===== config.mk =====
export PLATFORM = asap7
export DESIGN_NAME = shift_unit_pipe
export DESIGN_NICKNAME = d
export VERILOG_FILES = /design/src/rtl/shift_unit_pipe.sv
export SDC_FILE = /design/constraint.sdc
export NUM_CORES = 1
export LEC_CHECK = 0
export BUFFER_PORTS_ARGS = -buffer_cell BUFx2_ASAP7_75t_R
export CORE_MARGIN = 1
export CORE_UTILIZATION = 50
export CORNER = TC
export DETAILED_ROUTE_END_ITERATION = 16
export GPL_TIMING_DRIVEN = 0
export PLACE_DENSITY = 0.71
export SETUP_SLACK_MARGIN = 30.0
export SLEW_MARGIN = 20
export SYNTH_ARGS = -nofsm -noshare
export SYNTH_HDL_FRONTEND = slang
export SYNTH_SLANG_ARGS = --single-unit

===== constraint.sdc =====
# times in ps, capacitances in fF
create_clock -name clk -period 651 [get_ports clk]
set_input_delay 32.55 -clock clk [delete_from_list [all_inputs] [get_ports clk]]
set_output_delay 32.55 -clock clk [all_outputs]
set_load 3 [all_outputs]

===== src/rtl/shift_unit_pipe.sv =====
// shift_unit_pipe: two-stage pipelined shifter supporting SLL, SRL, SRA and ROL.
// It has a valid/ready handshake on both sides and produces carry-out and zero flags.
// Stage 1 applies the low shift-amount levels and stage 2 applies the remaining levels.
// Datapath registers load only on their stage-advance term, so an ALU can use those
// terms as clock-gate enables. The 'active' output requests the block clock.
module shift_unit_pipe #(
  parameter int WIDTH = 16,
  parameter int SHW   = $clog2(WIDTH)
) (
  input  logic             clk,
  input  logic             rst_n,
  input  logic             in_valid,
  output logic             in_ready,
  input  logic [WIDTH-1:0] in_data,
  input  logic [SHW-1:0]   in_amt,
  input  logic [1:0]       in_mode,
  output logic             out_valid,
  input  logic             out_ready,
  output logic [WIDTH-1:0] out_data,
  output logic             out_carry,
  output logic             out_zero,
  output logic             active
);

  // The low LOW amount bits are applied in stage 1.
  // The upper HIW bits travel with the partial result to stage 2.
  localparam int LOW = SHW / 2;
  localparam int HIW = SHW - LOW;

  typedef enum logic [1:0] {
    MODE_SLL = 2'd0,
    MODE_SRL = 2'd1,
    MODE_SRA = 2'd2,
    MODE_ROL = 2'd3
  } mode_t;

  // Both stages share one shifter function. A rotate is the upper half of the
  // doubled operand shifted left, which avoids a (WIDTH - amt) subtraction.
  function automatic logic [WIDTH-1:0] shift_by(input logic [WIDTH-1:0] v,
                                                input logic [SHW-1:0]   amt,
                                                input mode_t            mode);
    logic [2*WIDTH-1:0] dbl;
    dbl = {v, v} << amt;
    case (mode)
      MODE_SLL: shift_by = v << amt;
      MODE_SRL: shift_by = v >> amt;
      MODE_SRA: shift_by = $signed(v) >>> amt;
      default:  shift_by = dbl[2*WIDTH-1:WIDTH];
    endcase
  endfunction

  logic             s1_valid;
  logic             s2_valid;
  logic             s1_adv;
  logic             s2_adv;
  logic             s1_load;
  logic             s2_load;
  mode_t            in_mode_e;
  mode_t            s1_mode;
  logic [WIDTH-1:0] s1_data;
  logic [WIDTH-1:0] s1_shifted;
  logic [WIDTH-1:0] s2_result;
  logic [HIW-1:0]   s1_amt_hi;
  logic             s1_carry;
  logic             carry_next;
  logic [SHW-1:0]   lo_amt;
  logic [SHW-1:0]   hi_amt;
  logic [SHW-1:0]   neg_amt;
  logic [SHW-1:0]   dec_amt;

  // A stage may take new data when it is empty or when its content moves on this edge.
  assign s2_adv  = !s2_valid || out_ready;
  assign s1_adv  = !s1_valid || s2_adv;
  assign s1_load = in_valid && s1_adv;
  assign s2_load = s1_valid && s2_adv;

  assign in_ready  = s1_adv;
  assign out_valid = s2_valid;
  assign active    = s1_valid || s2_valid;

  assign in_mode_e  = mode_t'(in_mode);
  assign lo_amt     = {{HIW{1'b0}}, in_amt[LOW-1:0]};
  assign hi_amt     = {s1_amt_hi, {LOW{1'b0}}};
  assign s1_shifted = shift_by(in_data, lo_amt, in_mode_e);
  assign s2_result  = shift_by(s1_data, hi_amt, s1_mode);

  // WIDTH is a power of two, so WIDTH-amt wraps naturally to -amt in SHW bits.
  assign neg_amt = SHW'(0) - in_amt;
  assign dec_amt = in_amt - SHW'(1);

  // Compute the carry from the original operand.
  // For left shifts and rotates it is the last bit that left the top.
  // For right shifts it is the last bit that left the bottom.
  always_comb begin
    carry_next = 1'b0;
    if (in_amt != '0) begin
      if (in_mode_e == MODE_SLL || in_mode_e == MODE_ROL) begin
        carry_next = in_data[neg_amt];
      end else begin
        carry_next = in_data[dec_amt];
      end
    end
  end

  // Valid bits follow the advance rules. A reset discards everything in flight.
  always_ff @(posedge clk or negedge rst_n) begin
    if (!rst_n) begin
      s1_valid <= 1'b0;
      s2_valid <= 1'b0;
    end else begin
      if (s1_adv) begin
        s1_valid <= in_valid;
      end
      if (s2_adv) begin
        s2_valid <= s1_valid;
      end
    end
  end

  // Stage 1 data registers load only on an accepted input and otherwise hold.
  always_ff @(posedge clk or negedge rst_n) begin
    if (!rst_n) begin
      s1_data   <= '0;
      s1_mode   <= MODE_SLL;
      s1_amt_hi <= '0;
      s1_carry  <= 1'b0;
    end else if (s1_load) begin
      s1_data   <= s1_shifted;
      s1_mode   <= in_mode_e;
      s1_amt_hi <= in_amt[SHW-1:LOW];
      s1_carry  <= carry_next;
    end
  end

  // Stage 2 result registers load only when stage 1 moves forward.
  // This keeps the result stable under backpressure.
  always_ff @(posedge clk or negedge rst_n) begin
    if (!rst_n) begin
      out_data  <= '0;
      out_carry <= 1'b0;
      out_zero  <= 1'b0;
    end else if (s2_load) begin
      out_data  <= s2_result;
      out_carry <= s1_carry;
      out_zero  <= (s2_result == '0);
    end
  end

endmodule


==> results.py, run 1 <==
metrics = {
    "clock_tree": {
        "holdBufCountCts": 1,
        "cts_setup_buffers": 0,
        "numCtsBuffers": 5,
        "cts_tree": "built",
        "cts_root_buffer": "BUFx4",
        "clock_path_buffers": 2,
        "ctsResizeCount": 0,
        "cts.sinks": 41,
        "cts_max_level": 2,
        "clkLatencyLatePin_ps": 57,
        "clk_pin_slew_worst_paths_ps": 23,
    },
    "layout": {
        "utilization": 0.5817,
        "n_fill_cell": 693,
        "antenna_cells": 0,
        "multi_input_area_um2": 38.37,
        "syn2layout_area_growth_pct": 13.58,
        "regArea_um2": 15.54,
        "post_route_cells_drive_above_1_share": 0.4007,
        "fin_nets": 639,
    },
    "global_routing": {
        "first_global_vias": 4670,
        "grt_max_degree": 42,
        "grt.total_usage": 0.1040,
        "grt_pass1_wl_mm": 2.259,
        "overflow": 0,
    },
    "detailed_routing": {
        "routed_wl_mm": 1.417,
        "first_pass_iters": 4,
        "drc_errors": 0,
        "drtIter0Drc": 146,
        "routed_via_density": 7.272,
        "drtAntennaViolNets": 0,
        "wl_per_cell_um": 2.042,
        "vias": 5047,
    },
    "timing": {
        "fin_crit_ps": 322.9,
        "setup_violations": 0,
        "finalCritPeriodShare": 0.4961,
        "max_freq_ghz": 3.097,
        "worst_pin_slew_ps": 175.4,
        "finalHoldViolations": 0,
        "skew_ps": 3.600,
        "timing.slew.headroom": 0.4520,
        "fin_tns_setup_ps": 0,
        "slew_violations": 0,
        "setup_ws_ps": 328.1,
        "rsz0062_at_grt": "no",
    },
    "logic_synthesis": {
        "synth_area_leaders": "DFFASRHQNx1 (26%), AO21x1 (10%), OA21x2 (7.6%)",
        "ys_types": 39,
        "seq_area_frac_synth": 0.2576,
        "synthArstFlopShare": 1.000,
        "synth-xor-area-share": 0.01329,
        "netlist_instances": 521,
        "syn_area_per_cell_um2": 0.1158,
        "synth-simple-area-share": 0.2559,
        "yosysWarnings": 1,
        "synth_comb_area_leader": "compound AO/OA/AOI/OAI gates",
        "yosys.area_share.adder": 0,
        "synth_common_cells": "AO21x1 (72), INVx1 (54), OA21x2 (45), NAND2x1 (43), DFFASRHQNx1 (41)",
        "netlist.area_leader.share": 0.2576,
        "synth_area_um2": 60.33,
        "synth_ff_type": "DFFASRHQNx1",
        "ys_ff_latch": 41,
        "yosys.cell_count.top_type": "AO21x1",
        "synth_compound_area_frac": 0.3668,
        "synth_top_area_cell": "DFFASRHQNx1",
    },
    "critical_path": {
        "r2r_end": "out_zero$_DFFE_PN0P_",
        "cpPeakStageDelay_ps": 82,
        "worst_ep_arrival_time_ps": 364,
        "reg2reg_from": "s1_mode[0]$_DFFE_PN0P_",
        "startpoint_type": "flip-flop",
        "end_kind": "flip-flop",
        "path_delay_family": "simple AND/OR/NAND/NOR gates",
        "required_ps": 692,
        "crit_fanout": 10,
        "worst-path-stages": 8,
        "critPathCapture": "out_zero$_DFFE_PN0P_",
        "criticalPathCategory": "flip-flop to flip-flop",
        "startpoint": "s1_mode[0]$_DFFE_PN0P_",
        "worst-path-buf-inv": 1,
        "worstRegToRegCells": 8,
        "reg2reg_slack_ps": 328,
        "path_cells": "XNOR2x2 > BUFx3 > OA22x2 > AOI211x1 > OR4x1 > NOR2x1 > AND4x1 > AO31x2",
        "slowest_stage": "DFFASRHQNx1",
    },
    "run": {
        "cap_violations": 0,
    },
    "floorplan": {
        "fp.dieArea_um2": 168.6,
        "coreArea_um2": 117.8,
        "dieHeight_um": 12.98,
        "start_util": 0.5121,
        "boundaryPins": 47,
        "rows": 40,
        "die_w_um": 12.98,
    },
    "place": {
        "dp_hpwl_mm": 1.147,
        "place_congestion": 0.5833,
        "io_buffer_count": 43,
        "place_ws_ps": 334.7,
    },
    "power": {
        "power_frac_comb": 0.575,
        "netSwitchingFraction": 0.4034,
        "p_sw_uw": 141.5,
        "p_int_uw": 209.1,
        "max-vdd-ir-drop_mv": 2.919,
        "p_leak_uw": 0.04835,
        "power_frac_clock": 0.130,
        "p_per_area_nw_per_um2": 5116,
        "power.sequential.fraction": 0.295,
    },
    "outcome": {
        "run_status": "complete, no violations",
    },
    "min_path": {
        "hp-class": "input pin to async pin",
    },
}
## layout make-up
type	count	area share
Tap cell	80	0.03404
Buffer	40	0.05574
Timing Repair Buffer	45	0.04787
Inverter	57	0.03723
Clock buffer	7	0.01106
Clock inverter	1	0.001064
Sequential cell	41	0.2268
Multi-Input combinational cell	382	0.5600
Tie cell	41	0.02617
## worst reg2reg max path: stages, from the launching register on
cell and delay (ps):
DFFASRHQNx1 82, XNOR2x2 43, BUFx3 29, OA22x2 31
AOI211x1 10, OR4x1 44, NOR2x1 14, AND4x1 32
AO31x2 22
## how the worst min path moves through the flow
stage	end	cells after the start
after floorplan	out_carry$_DFFE_PN0P_	0
after CTS	out_valid$_DFFE_PN0P_	3
final	out_data[2]$_DFFE_PN0P_	1
after global placement	out_valid$_DFFE_PN0P_	2
after global routing	s1_valid$_DFFE_PN0P_	3
after detailed placement	out_valid$_DFFE_PN0P_	2
## metal layers
layer | vias up | track usage | routed length (um)
M2 | 2726 | 0.2183 | 475
M5 | 0 | 0.01780 | 25
M1 | 1960 | - | -
M6 | 0 | 0 | 0
M3 | 332 | 0.2415 | 772
M7 | - | 0 | 0
M4 | 29 | 0.02178 | 143
## sequential cells by signal, summed over array words and instances (netlist names)
| register | flops |
|---|---|
| s1_carry | 1 |
| out_valid | 1 |
| s1_data | 16 |
| s1_valid | 1 |
| s1_amt_hi | 2 |
| out_data | 16 |
| s1_mode | 2 |
| out_carry | 1 |
| out_zero | 1 |
## cells in the final DEF, fill, tap and decap left out, types with 3 or more instances in the layout
cell / instances
INVx1: 54
AND3x1: 19
OR3x1: 30
NAND2x1: 43
BUFx2: 70
AOI22x1: 3
AO32x1: 5
XNOR2x2: 3
NOR2x1: 17
DFFASRHQNx1: 41
OA21x2: 45
TIEHIx1: 41
AND2x2: 39
AO221x1: 5
AOI211x1: 5
BUFx3: 10
BUFx12f: 3
AND4x1: 4
AO21x1: 72
OAI21x1: 11
BUFx4: 5
AOI21x1: 14
OR2x2: 13
OA211x2: 39
## power by group through the flow
| stage | clock network [uW] | logic, uW | registers (uW) |
|---|---|---|---|
| final | 45.4 | 202 | 103 |
| after global routing | 48.2 | 211 | 105 |
| after CTS | 45.7 | 201 | 104 |
| after detailed placement | 0 | 201 | 106 |
| after global placement | 0 | 200 | 105 |
| after floorplan | 0 | 166 | 103 |
## metrics by stage
| step | hold slack, ps | std cells | cell area (um2) | total power (uW) |
|---|---|---|---|---|
| floorplan | 11.39 | 561 | 62.08 | 269.1 |
| global placement | 49.01 | 684 | 67.55 | 305.1 |
| detailed placement | 50.08 | 684 | 67.55 | 306.6 |
| CTS | 0.5740 | 693 | 68.45 | 350.7 |
| global route | 4.932 | 694 | 68.53 | 363.6 |
| finish | 3.534 | 694 | 68.53 | 350.6 |
## cells by family (layout without fill, tap and decap cells)
| kind of cell | count (synthesis) | after routing |
|---|---|---|
| AOI/OAI and AO/OA | 206 | 206 |
| xor gates and xnor gates | 5 | 5 |
| buffers and inverters | 97 | 150 |
| DFF | 41 | 41 |
| other | 1 | 41 |
| and+or+nand+nor | 171 | 171 |
(Power assumes the default switching activity.)
==> run 2: changes to the inputs <==
clock period = 310 ps   (was 651 ps; I/O delays follow)
==> run 2 against run 1 <==
Critical path depth fell by 1. Clock power rose by 96%. Sequential power rose by 110%. Non-clock buffer count rose by 15. Power rose by 110%. Highest routed layer unchanged.
==> results.py, run 2 (synthesized netlist as in run 1, its figures left out) <==
metrics = {
    "clock_tree": {
        "cts_root_buffer": "BUFx4",
        "clkLatencyLatePin_ps": 58,
        "numCtsBuffers": 5,
        "cts.sinks": 41,
        "clock_path_buffers": 2,
        "cts_max_level": 2,
        "clk_pin_slew_worst_paths_ps": 24,
        "cts_tree": "built",
    },
    "layout": {
        "regArea_um2": 15.54,
        "final_common_cell": "BUFx2",
        "antenna_cells": 0,
        "fin_nets": 654,
        "syn2layout_area_growth_pct": 16.43,
        "final_cell_area_um2": 70.25,
        "multi_input_area_um2": 38.46,
        "top_regs": "out_data x16, s1_data x16",
        "final_cells": 709,
        "n_fill_cell": 676,
        "post_route_cells_drive_above_1_share": 0.4197,
        "final_cell_mix": "BUFx2 (74), AO21x1 (71), INVx1 (53)",
    },
    "floorplan": {
        "rows": 40,
        "coreArea_um2": 117.8,
        "boundaryPins": 47,
        "die_w_um": 12.98,
        "fp.dieArea_um2": 168.6,
        "dieHeight_um": 12.98,
        "start_util": 0.5121,
    },
    "detailed_routing": {
        "dr_wl_m3_um": 784,
        "wl_per_cell_um": 2.052,
        "vias": 5220,
        "route.m4.wl_um": 134,
        "routed_wl_mm": 1.455,
        "drtAntennaViolNets": 0,
        "routed_via_density": 7.362,
        "drtIter0Drc": 112,
        "first_pass_iters": 4,
        "drc_errors": 0,
        "wl_m2_um": 512,
    },
    "critical_path": {
        "worst_ep_arrival_time_ps": 351,
        "startpoint_type": "flip-flop",
        "required_ps": 351,
        "end_kind": "flip-flop",
        "criticalPathCategory": "flip-flop to flip-flop",
        "crit_fanout": 10,
    },
    "timing": {
        "hold_ws_ps": 1.729,
        "slew_violations": 0,
        "timing.slew.headroom": 0.4414,
        "finalHoldViolations": 0,
        "setup_violations": 0,
        "skew_ps": 4.005,
        "rsz0062_at_grt": "yes",
        "fin_tns_setup_ps": 0,
        "worst_pin_slew_ps": 178.8,
        "finalCritPeriodShare": 0.9992,
        "fin_crit_ps": 309.8,
        "max_freq_ghz": 3.228,
    },
    "power": {
        "power.sequential.fraction": 0.288,
        "power_frac_clock": 0.119,
        "netSwitchingFraction": 0.4060,
        "p_leak_uw": 0.05070,
        "p_sw_uw": 305.0,
        "max-vdd-ir-drop_mv": 5.930,
        "p_int_uw": 446.1,
        "power_frac_comb": 0.593,
        "p_per_area_nw_per_um2": 10690,
    },
    "place": {
        "io_buffer_count": 43,
        "dpl_cell_area_um2": 67.64,
        "dp_hpwl_mm": 1.147,
        "dp.cells": 684,
        "place_congestion": 0.5888,
    },
    "run": {
        "cap_violations": 0,
    },
    "global_routing": {
        "overflow": 0,
        "grt.total_usage": 0.1057,
        "grt_max_degree": 42,
        "grt_pass1_wl_mm": 2.299,
        "first_global_vias": 4620,
    },
    "min_path": {
        "hp-class": "input pin to flip-flop",
    },
    "outcome": {
        "run_status": "complete, no violations",
    },
}
[run 2: cell count changes in the layout (fill, tap and decap cells not counted), moves of 2 or more]
cell,change
BUFx2,+4
INVx4,+2
BUFx4f,+2
BUFx6f,+7
BUFx3,+2
[run 2: metal layers]
metal | global-route usage | share of wire | vias up
M6 | 0 | 0 | 0
M3 | 0.2404 | 0.54 | 357
M7 | 0 | 0 | -
M5 | 0.01804 | 0.016 | 0
M2 | 0.2303 | 0.35 | 2842
M4 | 0.02010 | 0.092 | 31
M1 | - | - | 1990
[run 2: path summary, 6_finish.rpt]
kind / from / endpoint / slack, ps / cells after the start
max in group asynchronous: rst_n / s1_valid$_DFFE_PN0P_ / 269 / 2
max reg2reg: s1_amt_hi[1]$_DFFE_PN0P_ / out_zero$_DFFE_PN0P_ / 0.2 / 7
min reg2reg: out_data[9]$_DFFE_PN0P_ / out_data[9]$_DFFE_PN0P_ / 57 / 1
max: s1_amt_hi[1]$_DFFE_PN0P_ / out_zero$_DFFE_PN0P_ / 0.2 / 7
min in group asynchronous: rst_n / out_data[2]$_DFFE_PN0P_ / 3 / 2
min: in_mode[1] / s1_mode[1]$_DFFE_PN0P_ / 2 / 3
[run 2: worst max-delay path: stages, from the launching register on]
cell and delay, ps:
DFFASRHQNx1 77, BUFx2 44, BUFx2 40, AO21x1 27, AO32x1 37, NOR2x1 13, AND4x1 31, AO31x2 22
[run 2: timing repair]
item,CTS,global route
pin swaps,7,1
hold endpoints to repair,46,0
setup buffers,9,0
endpoints found under the setup margin,11,12
gates resized for setup,8,6
hold buffers,8,0
[run 2: area by class of cell]
cell class,count,area share
multi-input combinational,382,0.5475
sequential,41,0.2213
timing repair buffer,60,0.06704
buffer,40,0.05812
inverter,57,0.03653
tap,80,0.03321
tie,41,0.02553
clock buffer,6,0.008302
clock inverter,2,0.002491
[run 2: power groups by stage]
stage | Sequential [uW] | Combinational, uW | Clock, uW
global route | 219 | 464 | 94.9
CTS | 216 | 442 | 90.8
finish | 216 | 446 | 89.1
floorplan | 217 | 350 | 0
detailed placement | 221 | 425 | 0
global placement | 221 | 422 | 0
[run 2: metrics by stage]
stage          worst slack [ps]    util  power, uW
3_3_place_gp             -6.459  0.5741      642.5
3_5_place_dp             -9.098  0.5741      646.2
4_1_cts                   2.606  0.5947      749.3
2_1_floorplan             17.29       -      566.6
6_report                 0.2445  0.5963      751.1
5_1_grt                  -6.759  0.5963      777.7
==> run 3: changes to the inputs <==
==> constraint.sdc (replaced) <==
# times in ps, capacitances in fF
create_clock -name clk -period 310 [get_ports clk]
set_input_delay 31 -clock clk [delete_from_list [all_inputs] [get_ports clk]]
set_output_delay 31 -clock clk [all_outputs]
set_load 3 [all_outputs]
==> run 3 against run 2 <==
The run now ends with negative setup slack unresolved. Cell area decreased by 0.62%. Clock power about the same. Register-to-register slack about the same. Wire length decreased by 0.21%. Hold slack improved by 0.40 ps. Sequential power about the same. Power decreased by 0.12%. Combinational power about the same. Sequential share of layout area increased by 0.14 points. Non-clock buffer count decreased by 6. Largest cell class unchanged.
==> results.py, run 3 (synthesized netlist as in run 1, its figures left out) <==
metrics = {
    "clock_tree": {
        "cts_max_level": 2,
        "cts_root_buffer": "BUFx4",
        "clkLatencyLatePin_ps": 58,
        "cts_tree": "built",
        "clock_path_buffers": 2,
        "clk_pin_slew_worst_paths_ps": 25,
        "numCtsBuffers": 5,
        "cts.sinks": 41,
    },
    "global_routing": {
        "first_global_vias": 4594,
        "grt.total_usage": 0.1053,
        "overflow": 0,
        "grt_max_degree": 42,
        "grt_pass1_wl_mm": 2.291,
    },
    "critical_path": {
        "slowest_stage": "DFFASRHQNx1",
        "crit_path_frequent_cell": "BUFx2",
        "crit_fanout": 10,
        "path_cells": "BUFx2 > BUFx2 > AO21x1 > AO32x1 > NOR2x1 > AND4x1 > AO31x2",
        "reg2reg_slack_ps": -0.4,
        "criticalPathCategory": "flip-flop to flip-flop",
        "worst-path-buf-inv": 2,
        "path_delay_family": "compound AO/OA/AOI/OAI gates",
        "startpoint_type": "flip-flop",
        "end_kind": "flip-flop",
        "cpPeakStageDelay_ps": 77,
        "worst_ep_arrival_time_ps": 352,
        "required_ps": 351,
    },
    "layout": {
        "final_common_cell": "AO21x1",
        "syn2layout_area_growth_pct": 15.71,
        "multi_input_area_um2": 38.46,
        "antenna_cells": 0,
        "n_fill_cell": 673,
        "top_regs": "out_data x16, s1_data x16",
        "fin_nets": 648,
        "regArea_um2": 15.54,
        "post_route_cells_drive_above_1_share": 0.4141,
        "final_cells": 703,
        "final_cell_mix": "AO21x1 (71), BUFx2 (68), INVx1 (53)",
    },
    "detailed_routing": {
        "vias": 5177,
        "drc_errors": 0,
        "first_pass_iters": 4,
        "wl_per_cell_um": 2.065,
        "drtAntennaViolNets": 0,
        "dr_wl_m3_um": 781,
        "wl_m2_um": 520,
        "route.m4.wl_um": 124,
        "drtIter0Drc": 134,
        "routed_wl_mm": 1.452,
        "routed_via_density": 7.364,
    },
    "place": {
        "place_congestion": 0.5888,
        "io_buffer_count": 43,
        "place_ws_ps": -9.098,
        "dp.cells": 684,
        "dp_hpwl_mm": 1.147,
    },
    "timing": {
        "finalHoldViolations": 0,
        "slew_violations": 0,
        "setup_violations": 1,
        "max_freq_ghz": 3.221,
        "skew_ps": 3.906,
        "finalCritPeriodShare": 1.001,
        "setup_ws_ps": -0.4363,
        "rsz0062_at_grt": "yes",
        "timing.slew.headroom": 0.4341,
        "worst_pin_slew_ps": 181.1,
        "fin_crit_ps": 310.4,
    },
    "power": {
        "netSwitchingFraction": 0.4067,
        "power_frac_clock": 0.119,
        "max-vdd-ir-drop_mv": 5.768,
        "p_leak_uw": 0.05027,
        "p_int_uw": 445.1,
        "power_frac_comb": 0.593,
        "p_per_area_nw_per_um2": 10750,
        "power.sequential.fraction": 0.288,
        "p_sw_uw": 305.1,
    },
    "floorplan": {
        "coreArea_um2": 117.8,
        "start_util": 0.5121,
        "die_w_um": 12.98,
        "boundaryPins": 47,
        "dieHeight_um": 12.98,
        "rows": 40,
        "fp.dieArea_um2": 168.6,
    },
    "min_path": {
        "hp-class": "input pin to async pin",
    },
    "run": {
        "cap_violations": 0,
    },
    "outcome": {
        "run_status": "finished, violations left",
        "violations": "negative setup slack",
    },
}
-- run 3: cell types whose count changed in the layout (fill, tap and decap cells not counted) --
| cell | delta |
|---|---|
| BUFx2 | -6 |
-- run 3: power by group through the flow --
stage | combinational [uW] | clock (uW) | sequential [uW]
4_1_cts | 441 | 90.8 | 216
5_1_grt | 462 | 94.9 | 219
2_1_floorplan | 350 | 0 | 217
3_3_place_gp | 422 | 0 | 221
3_5_place_dp | 425 | 0 | 221
6_report | 445 | 89.4 | 216
-- run 3: layout make-up --
| cell class | instances | share of cell area |
|---|---|---|
| Clock buffer | 6 | 0.008354 |
| Clock inverter | 2 | 0.002506 |
| Buffer | 40 | 0.05848 |
| Timing Repair Buffer | 54 | 0.06119 |
| Inverter | 57 | 0.03676 |
| Sequential cell | 41 | 0.2226 |
| Multi-Input combinational cell | 382 | 0.5510 |
| Tap cell | 80 | 0.03342 |
| Tie cell | 41 | 0.02569 |
-- run 3: path summary, 6_finish.rpt --
kind,start,endpoint,depth (start not counted)
worst max-delay path,s1_amt_hi[1]$_DFFE_PN0P_,out_zero$_DFFE_PN0P_,7
worst min-delay path,rst_n,out_data[2]$_DFFE_PN0P_,1
worst max register to register,s1_amt_hi[1]$_DFFE_PN0P_,out_zero$_DFFE_PN0P_,7
worst min register to register,out_data[9]$_DFFE_PN0P_,out_data[9]$_DFFE_PN0P_,1
max in group asynchronous,rst_n,s1_valid$_DFFE_PN0P_,1
min in group clk,in_valid,s1_valid$_DFFE_PN0P_,3
-- run 3: layer usage --
layer | GRT usage | vias to the layer above | part of all wire
M7 | 0 | - | 0
M1 | - | 1978 | -
M4 | 0.01986 | 30 | 0.085
M5 | 0.01804 | 0 | 0.017
M3 | 0.2391 | 336 | 0.54
M2 | 0.2301 | 2833 | 0.36
M6 | 0 | 0 | 0
-- run 3: timing repair --
item                                    4_1_cts  5_1_grt
hold endpoints to repair                      1        0
hold buffers                                  2        0
endpoints found under the setup margin       11       12
setup buffers                                 9        0
pin swaps                                     7        1
cloned                                        0        0
resized for setup                             8        6
-- run 3: per-stage QoR --
stage	total power (uW)	util	hold WS, ps	TNS (ps)	instance area, um2
after floorplan	566.6	-	9.837	0	62.17
after global placement	642.5	0.5741	47.42	-6.459	67.64
after detailed placement	646.2	0.5741	48.23	-9.098	67.64
after CTS	747.9	0.5910	2.237	0	69.62
after global routing	776.2	0.5926	3.003	-6.759	69.81
final	750.2	0.5926	2.133	-0.4363	69.81
